**config.mk**
```make
export PLATFORM = asap7
export DESIGN_NAME = io_mailbox_responder
export DESIGN_NICKNAME = d
export VERILOG_FILES = /design/src/rtl/io_mailbox_responder.sv
export SDC_FILE = /design/constraint.sdc
export NUM_CORES = 1
export LEC_CHECK = 0
export ABC_AREA = 1
export BUFFER_PORTS_ARGS = -buffer_cell BUFx4_ASAP7_75t_R
export CAP_MARGIN = 20
export CORE_UTILIZATION = 54
export CORNER = BC
export DETAILED_ROUTE_END_ITERATION = 8
export PLACE_DENSITY_LB_ADDON = 0.25
export SLEW_MARGIN = 10
export SYNTH_ARGS = -nofsm -noshare
export SYNTH_HDL_FRONTEND = slang
export SYNTH_SLANG_ARGS = --single-unit
```
**constraint.sdc**
```tcl
# times in ps, capacitances in fF
create_clock -name i_clk -period 290 [get_ports i_clk]
set_input_delay 14.5 -clock i_clk [delete_from_list [all_inputs] [get_ports i_clk]]
set_output_delay 14.5 -clock i_clk [all_outputs]
set_load 2 [all_outputs]
```
**src/rtl/io_mailbox_responder.sv**
```systemverilog
// I/O bus responder: four decoded registers at BASE_ADDR.
//   +0 byte FIFO mailbox (write pushes, read pops)
//   +1 status {ovf, full, empty, count[4:0]}
//   +2 scratch register, mirrored on o_leds
//   +3 snapshot of i_switches
// Reads are combinational. Writes and pops are committed after each strobe
// has passed through a two-flop synchroniser and its rising edge has been seen.
module io_mailbox_responder #(
  parameter logic [7:0] BASE_ADDR = 8'h10,
  parameter int         DEPTH     = 8
) (
  input  logic       i_clk,
  input  logic       i_reset,
  input  logic       i_ioSelect,
  input  logic [7:0] i_ioAddress,
  input  logic       i_ioNOE,
  input  logic       i_ioNWE,
  input  logic [7:0] i_bus,
  output logic [7:0] o_bus,
  output logic       o_busNOE,
  input  logic [7:0] i_switches,
  output logic [7:0] o_leds
);

  localparam int AW = (DEPTH > 1) ? $clog2(DEPTH) : 1;

  typedef enum logic [1:0] {IDLE, RD, WR} state_t;

  state_t        state;
  logic [7:0]    mem [DEPTH];
  logic [AW-1:0] wr_ptr, rd_ptr;
  logic [4:0]    count;
  logic          ovf;
  logic [7:0]    scratch;
  logic [7:0]    sw_snap;

  logic          hit;
  logic [1:0]    off;
  logic          full, empty;
  logic [7:0]    head;

  // Strobe synchronisers: meta flop, synced value, previous synced value
  logic          noe_m, noe_s, noe_q;
  logic          nwe_m, nwe_s, nwe_q;
  logic [1:0]    settle;
  logic          noe_arm, nwe_arm;

  logic [1:0]    cmd_off;
  logic [7:0]    cmd_data;
  logic          rd_hit, wr_hit;

  logic          noe_fall, noe_rise, nwe_fall, nwe_rise;
  logic          abort, rd_done, wr_done, push, pop;

  assign hit   = i_ioSelect & (i_ioAddress[7:2] == BASE_ADDR[7:2]);
  assign off   = i_ioAddress[1:0];
  assign full  = (count == 5'(DEPTH));
  assign empty = (count == 5'd0);
  assign head  = empty ? 8'h00 : mem[rd_ptr];

  // A falling edge is only honoured once the strobe has been seen high after
  // reset, so a strobe held low across reset release never starts a command.
  assign noe_fall = noe_arm & noe_q & ~noe_s;
  assign nwe_fall = nwe_arm & nwe_q & ~nwe_s;
  assign noe_rise = ~noe_q & noe_s;
  assign nwe_rise = ~nwe_q & nwe_s;

  // Overlapping strobes or a second falling edge cancel the pending command
  assign abort   = (~noe_s & ~nwe_s) | noe_fall | nwe_fall;
  assign rd_done = (state == RD) & ~abort & noe_rise;
  assign wr_done = (state == WR) & ~abort & nwe_rise;
  assign push    = wr_done & wr_hit & (cmd_off == 2'd0) & ~full;
  assign pop     = rd_done & rd_hit & (cmd_off == 2'd0) & ~empty;

  assign o_leds = scratch;

  // Combinational read mux; bus is driven low-impedance only for a decoded read
  always_comb begin
    o_bus    = 8'h00;
    o_busNOE = 1'b1;
    if (hit & ~i_ioNOE & ~i_reset) begin
      o_busNOE = 1'b0;
      case (off)
        2'd0:    o_bus = head;
        2'd1:    o_bus = {ovf, full, empty, count};
        2'd2:    o_bus = scratch;
        default: o_bus = sw_snap;
      endcase
    end
  end

  // Two-flop strobe synchronisers plus post-reset arming
  always_ff @(posedge i_clk) begin
    if (i_reset) begin
      noe_m   <= 1'b1;
      noe_s   <= 1'b1;
      noe_q   <= 1'b1;
      nwe_m   <= 1'b1;
      nwe_s   <= 1'b1;
      nwe_q   <= 1'b1;
      settle  <= 2'b00;
      noe_arm <= 1'b0;
      nwe_arm <= 1'b0;
    end else begin
      noe_m   <= i_ioNOE;
      noe_s   <= noe_m;
      noe_q   <= noe_s;
      nwe_m   <= i_ioNWE;
      nwe_s   <= nwe_m;
      nwe_q   <= nwe_s;
      // settle[1] marks the point where the synced value reflects the pins
      settle  <= {settle[0], 1'b1};
      noe_arm <= noe_arm | (settle[1] & noe_s);
      nwe_arm <= nwe_arm | (settle[1] & nwe_s);
    end
  end

  // Capture offset, data and hit while a synced strobe is low
  always_ff @(posedge i_clk) begin
    if (i_reset) begin
      cmd_off  <= 2'd0;
      cmd_data <= 8'h00;
      rd_hit   <= 1'b0;
      wr_hit   <= 1'b0;
    end else begin
      if ((~noe_s | ~nwe_s) & hit) begin
        cmd_off  <= off;
        cmd_data <= i_bus;
      end
      if (~noe_s) rd_hit <= hit;
      if (~nwe_s) wr_hit <= hit;
    end
  end

  // FIFO storage; written only on a committed push
  always_ff @(posedge i_clk) begin
    if (push) mem[wr_ptr] <= cmd_data;
  end

  // Commit FSM with FIFO pointers, flags, scratch and switch snapshot
  always_ff @(posedge i_clk) begin
    if (i_reset) begin
      state   <= IDLE;
      wr_ptr  <= '0;
      rd_ptr  <= '0;
      count   <= 5'd0;
      ovf     <= 1'b0;
      scratch <= 8'h00;
      sw_snap <= 8'h00;
    end else begin
      // Hold the snapshot for the duration of a switch read
      if (!((state == RD) && (cmd_off == 2'd3))) sw_snap <= i_switches;

      if (push) begin
        wr_ptr <= wr_ptr + 1'b1;
        count  <= count + 5'd1;
      end
      if (pop) begin
        rd_ptr <= rd_ptr + 1'b1;
        count  <= count - 5'd1;
      end

      case (state)
        IDLE: begin
          if (noe_s | nwe_s) begin
            if (noe_fall & hit)      state <= RD;
            else if (nwe_fall & hit) state <= WR;
          end
        end
        RD: begin
          if (abort) state <= IDLE;
          else if (noe_rise) begin
            state <= IDLE;
            if (rd_hit && cmd_off == 2'd1) ovf <= 1'b0;
          end
        end
        WR: begin
          if (abort) state <= IDLE;
          else if (nwe_rise) begin
            state <= IDLE;
            if (wr_hit) begin
              if (cmd_off == 2'd0 && full) ovf     <= 1'b1;
              if (cmd_off == 2'd2)         scratch <= cmd_data;
            end
          end
        end
        default: state <= IDLE;
      endcase
    end
  end

endmodule

```
==> results of run 1 <==
## final cells by class
class | instances | area [µm²]
clock buffers | 24 | 5.66
clock inverters | 8 | 0.787
fillers | 784 | 57.9
inverters | 83 | 3.76
multi-input cells | 480 | 48.8
flip-flops and latches | 119 | 34.7
well taps | 94 | 2.74
repair buffers | 104 | 9.42
## power groups by stage
stage / combinational, mW / sequential (mW) / clock [mW]
detailed placement: 0.0528 / 0.646 / 0
global route: 0.0673 / 0.626 / 0.901
global placement: 0.0524 / 0.646 / 0
CTS: 0.0644 / 0.627 / 0.880
floorplan: 0.0354 / 0.645 / 0
finish: 0.0646 / 0.627 / 0.877
## metal layers
layer,vias up,share of wire,track usage
M3,287,0.54,0.224
M5,0,0.023,0.0264
M7,-,0,0
M6,0,0,0
M1,2550,-,-
M2,3466,0.37,0.211
M4,52,0.071,0.0299
## how the worst min path moves through the flow
| stage | to | from |
|---|---|---|
| after floorplan | noe_m | i_ioNOE |
| after global placement | nwe_s | nwe_m |
| after detailed placement | nwe_s | nwe_m |
| after CTS | sw_snap[5] | i_switches[5] |
| after global routing | sw_snap[6] | i_switches[6] |
| final | sw_snap[5] | i_switches[5] |
## flip-flops by register name, summed over array words and instances, names as in the netlist, 2 cells and up, named ones only
| name | cells |
|---|---|
| mem | 64 |
| cmd_data | 8 |
| o_leds | 8 |
| sw_snap | 8 |
| count | 5 |
| rd_ptr | 3 |
| wr_ptr | 3 |
| cmd_off | 2 |
| settle | 2 |
| state | 2 |
## cells in the mapped netlist, drive strengths merged
master and number:
NAND3 22, NAND2 82, OR4 2, OR3 3
XOR2 1, OA211 3, AND2 13, NOR3 5
INV 83, AND4 1, AO22 2, BUF 45
DFFHQN 119, NOR2 57, OR2 3, OAI21 53
AOI221 1, AND3 30, AO221 2, OA21 38
FA 2, AO21 117, AOI21 43
## critical path, delay by kind of cell, from the launching register on
family / cells / cell delay [ps]
simple gates: 4 / 95
flops: 1 / 47
buf+inv: 2 / 45
compound gates: 1 / 10
## cell families after synthesis
logic type	Yosys count	synth area share
AO/OA/AOI/OAI	259	0.291
AND/OR/NAND/NOR	218	0.240
buffers and inverters	128	0.0803
flip-flops	119	0.382
adder cells (fa/ha/maj)	2	0.00450
XOR/XNOR	1	0.00177
## stage by stage
| stage | area [µm²] | setup slack (ps) | std cells | utilization |
|---|---|---|---|---|
| floorplan | 90.8 | 15.3 | 727 | - |
| global placement | 96.6 | 25.9 | 841 | 0.590 |
| detailed placement | 96.6 | 16.0 | 841 | 0.590 |
| CTS | 106 | 5.87 | 912 | 0.646 |
| global route | 106 | 3.00 | 912 | 0.646 |
| finish | 106 | 12.5 | 912 | 0.646 |
## what timing repair did
action | CTS | global route
endpoints found under the setup margin | 0 | 6
hold buffers | 39 | 0
gates resized for setup | 0 | 1
hold endpoints to repair | 30 | 0
==> results.cfg, run 1 <==
[sta]
finalSetupViolCount = 0
slew-limit-headroom = 0.583
min_period_ps = 277
slew_viol_final = 0
worst_clock_skew_ps = 4.22
period_share = 0.957
finalHoldViolations = 0
hold_ws_ps = 2.30
worst_pin_slew_ps = 134
max_freq_ghz = 3.60
grt_setup_unrepaired = false
fin_tns_setup_ps = 0

[setup_path]
r2r_end = count[3]
path_max_fanout = 7
worstSetupEndpoint = o_bus[4]
cpPeakStageDelay_ps = 47
rrSetupSlack_ps = 17
r2r_cells = 14
worstSetupPathType = reg2out
start_kind = register
cp-end-kind = primary output
startpoint = count[3]
arrival_ps = 263
r2r_start = cmd_off[1]
crit_path_cell_trace = NAND2x1 > NOR3x1 > OR3x1 > INVx1 > NAND3x1 > AOI21x1 > BUFx4
worst_ep_required_time_ps = 276
critPathSlowestCell = DFFHQNx1

[yosys]
synthTopCellsByArea = DFFHQNx1 38%, AO21x1 11%, NAND2x1 7.5%, OAI21x1 6.8%, AOI21x1 5.5%
ys_ff_latch = 119
syn_area_um2 = 90.8
syn-instance-count = 727
synth_nets = 758
yosys_warnings = 1
ys_seq_area_frac = 0.382
synth.distinct_cells = 33
avgSynthCellArea_um2 = 0.125
synth_top_area_frac = 0.382
synth_top_cell_by_area = DFFHQNx1

[power_and_ir_drop]
swShare = 0.211
p_leak_nw = 71.3
power_mw = 1.57
power.clock.fraction = 0.559
peakVddDrop_mv = 7.29
powerDensity_mw_per_mm2 = 14800
seqPwrFrac = 0.400
power.internal_mw = 1.24
p_switching_uw = 330
comb_power_share = 0.041

[clock_network]
cts_tree = done
clock-sinks = 119
numCtsBuffers = 17
ctsLongestPathBuffers = 2
clk_pin_slew_ps = 12
clock-root-buffer = BUFx4
htreeDepth = 4
postCtsSetupBuffers = 0
clk_latency_ps = 63

[hold_path]
whs_path_depth = 5
hold_path.class = in2reg

[drt]
dr.pass1.iters = 4
ant_nets = 0
wl_m3_um = 971
wl_per_cell_um = 1.98
wl_um = 1810
wl_m2_um = 667
vias = 6355
drc = 0
detailedRoute.firstIterationViolations = 129
wl_m4_um = 128
vias_per_cell = 6.97

[final_layout]
final_common_cell = DFFHQNx1
diodes = 0
drive_gt1_frac = 0.256
syn_to_final_growth_pct = 16.6
final_cell_mix = 119 x DFFHQNx1, 117 x AO21x1, 78 x NAND2x1
layout.nets = 836

[die]
die_area_um2 = 224
initial_utilization = 0.554
ios = 46
die_h_um = 15.0
coreArea_um2 = 164
row_count = 47
die_x_um = 15.0

[job]
drv_cap = 0

[run_status]
status = complete, no violations

[placement]
globalplace.congestion = 0.557
hpwl_um = 1340
io_buffers = 45

[grt]
grt.overflow.total = 0
track_usage = 0.102
grt_max_degree = 33
grt_pass1_vias = 6109
grt_first_pass_wirelength_um = 2920
Power figures use the tool's default switching activity.
==> run 2: changes to the inputs <==
--- a/config.mk
+++ b/config.mk
@@ -6,13 +6,13 @@
 export NUM_CORES = 1
 export LEC_CHECK = 0
 export ABC_AREA = 1
-export BUFFER_PORTS_ARGS = -buffer_cell BUFx4_ASAP7_75t_R
+export BUFFER_PORTS_ARGS = -buffer_cell BUFx2_ASAP7_75t_R
 export CAP_MARGIN = 20
 export CORE_UTILIZATION = 54
 export CORNER = BC
 export DETAILED_ROUTE_END_ITERATION = 8
 export PLACE_DENSITY_LB_ADDON = 0.25
-export SLEW_MARGIN = 10
+export SLEW_MARGIN = 15
 export SYNTH_ARGS = -nofsm -noshare
 export SYNTH_HDL_FRONTEND = slang
 export SYNTH_SLANG_ARGS = --single-unit
==> run 2 against run 1 <==
Net effect: maximum frequency grew 2.2%; sequential share of layout area grew 0.86 points; non-clock buffer count grew 8; utilization shrank 1.6 points; largest power group unchanged; cell count grew 0.44%; sequential power is essentially flat; flip-flop and latch count is the same; combinational power shrank 7.0%; final area shrank 2.5%.
==> results.cfg, run 2 (synthesis results as in run 1) <==
[drt]
drc = 0
dr.pass1.iters = 6
detailedRoute.firstIterationViolations = 149
wl_um = 1800
wl_per_cell_um = 1.96
vias_per_cell = 6.97
ant_nets = 0
vias = 6383

[sta]
slew_viol_final = 0
hold_ws_ps = 0.429
slew-limit-headroom = 0.591
worst_clock_skew_ps = 4.52
grt_setup_unrepaired = false
finalHoldViolations = 0
finalSetupViolCount = 0
min_period_ps = 272
worst_pin_slew_ps = 131
max_freq_ghz = 3.68
fin_tns_setup_ps = 0
setup_ws_ps = 18.4
period_share = 0.936

[die]
row_count = 47
die_h_um = 15.0
die_area_um2 = 224
die_x_um = 15.0
coreArea_um2 = 164
ios = 46
initial_utilization = 0.554

[clock_network]
postCtsSetupBuffers = 0
numCtsBuffers = 17
ctsLongestPathBuffers = 2
clk_latency_ps = 63
cts_tree = done
clock-root-buffer = BUFx4
clk_pin_slew_ps = 10
htreeDepth = 4
clock-sinks = 119

[grt]
grt.overflow.total = 0
grt_pass1_vias = 5986
grt_first_pass_wirelength_um = 2940
grt_max_degree = 33
track_usage = 0.102

[final_layout]
final_cells = 916
regMostFlops = mem
final_common_cell = DFFHQNx1
nFillCells = 810
final_cell_mix = 119 x DFFHQNx1, 117 x AO21x1, 96 x BUFx2
syn_to_final_growth_pct = 13.6
diodes = 0
layout.nets = 844
multi_input_area_um2 = 48.8
design_area_um2 = 103
drive_gt1_frac = 0.259
largest_reg_flops = 64
seqCellArea_um2 = 34.7

[setup_path]
worstSetupPathType = reg2out
cpPeakStageDelay_ps = 42
start_kind = register
path_max_fanout = 18
path_buf_inv = 3
worst_ep_required_time_ps = 276
critPathSlowestCell = DFFHQNx1
crit_family = buffers and inverters
cp-end-kind = primary output
cpMostUsedCell = OA21x2
r2r_cells = 9
crit_path_cell_trace = INVx2 > BUFx6f > OA21x2 > OA21x2 > OR3x1 > NAND3x1 > AOI21x1 > BUFx2
arrival_ps = 257
crit_cells = 8

[placement]
io_buffers = 45
hpwl_um = 1310
pre_cts_slack_ps = 27.9
globalplace.congestion = 0.568
place_inst = 840
placed_area_um2 = 95.0

[power_and_ir_drop]
peakVddDrop_mv = 4.86
powerDensity_mw_per_mm2 = 13100
p_leak_nw = 68.1

[run_status]
status = complete, no violations

[hold_path]
whs_path_depth = 4
hold_path.class = in2reg

[job]
drv_cap = 0
run 2: area by class of cell:
class / instances / area share
tap: 94 / 0.0266
clock inverter: 2 / 0.00141
inverter: 83 / 0.0365
timing repair buffer: 112 / 0.0824
sequential: 119 / 0.336
clock buffer: 26 / 0.0438
multi-input combinational: 480 / 0.473
run 2: worst reg2reg max path, stage delays in order, from the launching register on:
cell and delay (ps):
DFFHQNx1 44, BUFx3 21, AND3x4 26, NOR2x2 10, BUFx3 20, NAND3x2 29, NOR2x2 37, NAND2x2 42
NAND2x1 14, OAI21x1 7
run 2: worst paths after layout:
kind / endpoint / start / slack [ps]
worst max register to register: mem[7][4] / noe_s / 24
worst min register to register: nwe_s / nwe_m / 31
worst min-delay path: cmd_off[0] / i_ioAddress[0] / 0.4
worst max-delay path: o_bus[4] / register / 18
run 2: routing by layer:
layer	global-route usage	part of all wire	vias up	routed length, µm
M1	-	-	2562	-
M6	0	0	0	0
M4	0.0304	0.072	46	129
M3	0.214	0.53	321	951
M2	0.224	0.38	3454	681
M7	0	0	-	0
M5	0.0242	0.021	0	37
run 2: power breakdown:
part	switching (mW)	internal, mW	total, mW
clock network	0.246	0.421	0.668
registers	0.00384	0.624	0.628
logic	0.0290	0.0310	0.0601
run 2: timing repair:
action / CTS / global route
hold endpoints to repair: 30 / 1
gates resized for setup: 0 / 1
hold buffers: 47 / 1
setup endpoints to repair: 0 / 6
run 2: per-stage QoR:
step,util,power [mW]
floorplan,-,0.680
global placement,0.580,0.693
detailed placement,0.580,0.694
CTS,0.629,1.36
global route,0.630,1.38
finish,0.630,1.36
==> run 3: changes to the inputs <==
--- a/config.mk
+++ b/config.mk
@@ -8,7 +8,7 @@
 export ABC_AREA = 1
 export BUFFER_PORTS_ARGS = -buffer_cell BUFx2_ASAP7_75t_R
 export CAP_MARGIN = 20
-export CORE_UTILIZATION = 54
+export CORE_UTILIZATION = 35
 export CORNER = BC
 export DETAILED_ROUTE_END_ITERATION = 8
 export PLACE_DENSITY_LB_ADDON = 0.25
==> run 3 against run 2 <==
Net effect: worst hold slack better by 2.0 ps; sequential power hardly changed; cell count is 3.6% higher; clock power is 44% higher; first-iteration DRC count is 10% higher; highest routed layer unchanged; clock skew is 0.30 ps higher; maximum frequency is 1.3% lower.
==> results.cfg, run 3 (synthesis results as in run 1) <==
[sta]
period_share = 0.949
worst_pin_slew_ps = 132
slew-limit-headroom = 0.587
hold_ws_ps = 2.43
slew_viol_final = 0
fin_tns_setup_ps = 0
finalHoldViolations = 0
worst_clock_skew_ps = 4.82
finalSetupViolCount = 0
grt_setup_unrepaired = false
min_period_ps = 275
max_freq_ghz = 3.64

[clock_network]
numCtsBuffers = 17
clk_pin_slew_ps = 12
htreeDepth = 4
postCtsSetupBuffers = 0
clock-sinks = 119
clk_latency_ps = 63
ctsLongestPathBuffers = 2
cts_tree = done
clock-root-buffer = BUFx4

[setup_path]
path_max_fanout = 7
rrSetupSlack_ps = 31
startpoint = count[3]
worstSetupPathType = reg2out
r2r_start = noe_s
worstSetupEndpoint = o_bus[4]
r2r_cells = 9
r2r_end = mem[5][1]
arrival_ps = 261
cp-end-kind = primary output
start_kind = register
worst_ep_required_time_ps = 276

[placement]
hpwl_um = 1380
io_buffers = 45
placed_area_um2 = 95.7
globalplace.congestion = 0.548
place_inst = 864

[final_layout]
final_cell_mix = 119 x DFFHQNx1, 117 x AO21x1, 98 x BUFx2
final_common_cell = DFFHQNx1
design_area_um2 = 107
regMostFlops = mem
final_cells = 949
layout.nets = 849
syn_to_final_growth_pct = 17.5
largest_reg_flops = 64
diodes = 0
drive_gt1_frac = 0.266

[drt]
drc = 0
dr.pass1.iters = 4
detailedRoute.firstIterationViolations = 164
ant_nets = 0
wl_per_cell_um = 2.02
wl_um = 1920
vias_per_cell = 6.58
vias = 6241

[grt]
grt_pass1_vias = 5929
grtUsagem4 = 0.0224
grt_max_degree = 33
grt.overflow.total = 0
grt-busiest-layer = M2
grt_first_pass_wirelength_um = 3020
grt_util_m3 = 0.149
track_usage = 0.0738
use_m2 = 0.172

[die]
die_h_um = 18.1
row_count = 59
die_area_um2 = 328
die_x_um = 18.1
initial_utilization = 0.355
ios = 46
coreArea_um2 = 255

[run_status]
status = complete, no violations

[job]
drv_cap = 0

[power_and_ir_drop]
peakVddDrop_mv = 5.16
powerDensity_mw_per_mm2 = 15500
p_leak_nw = 71.1

[hold_path]
hold_path.class = in2reg
## run 3: changes by cell type in the layout (fill, tap and decap cells not counted), moves of 2 or more
cell	change
INVx5	+3
BUFx4f	-4
BUFx2	+2
INVx6	+2
BUFx24	+5
BUFx12	+2
## run 3: worst min-delay path by stage
stage / startpoint / to / depth (start not counted)
after global routing: i_switches[7] / sw_snap[7] / 5
after CTS: i_switches[7] / sw_snap[7] / 5
final: i_switches[1] / sw_snap[1] / 5
after global placement: i_ioNOE / noe_m / 3
after floorplan: i_ioNOE / noe_m / 2
after detailed placement: i_ioNOE / noe_m / 3
## run 3: timing repair
item,in CTS,in global routing
gates resized for setup,0,0
endpoints found under the hold margin,30,1
hold buffers,52,1
## run 3: stage by stage
step / total power [mW] / utilization / setup slack, ps
2_1_floorplan: 0.680 / - / 15.3
3_3_place_gp: 0.693 / 0.375 / 33.1
3_5_place_dp: 0.693 / 0.375 / 30.2
4_1_cts: 1.66 / 0.417 / 14.8
5_1_grt: 1.68 / 0.417 / 4.28
6_report: 1.65 / 0.417 / 14.9
## run 3: routing by layer
| layer | wire [µm] | vias to the layer above | part of all wire |
|---|---|---|---|
| M1 | - | 2576 | - |
| M2 | 836 | 3416 | 0.44 |
| M3 | 946 | 213 | 0.49 |
| M4 | 103 | 36 | 0.054 |
| M5 | 31 | 0 | 0.016 |
| M6 | 0 | 0 | 0 |
| M7 | 0 | - | 0 |
## run 3: worst max-delay path, stage by stage (launching register included)
cell      delay (ps)
DFFHQNx1          46
NAND2x1           18
NOR3x1            20
OR3x1             45
INVx1             23
NAND3x1           13
AOI21x1           11
BUFx2             18
## run 3: cell type report
type	count	area, µm²
Fill cell	1260	149
Sequential cell	119	34.7
Tap cell	118	3.44
Multi-Input combinational cell	480	48.8
Clock inverter	6	0.612
Timing Repair Buffer	117	8.86
Inverter	83	3.75
Clock buffer	26	6.49
## run 3: power by group
group | internal (mW) | total (mW) | switching [mW]
clock network | 0.662 | 0.965 | 0.303
logic | 0.0315 | 0.0598 | 0.0282
registers | 0.623 | 0.627 | 0.00418
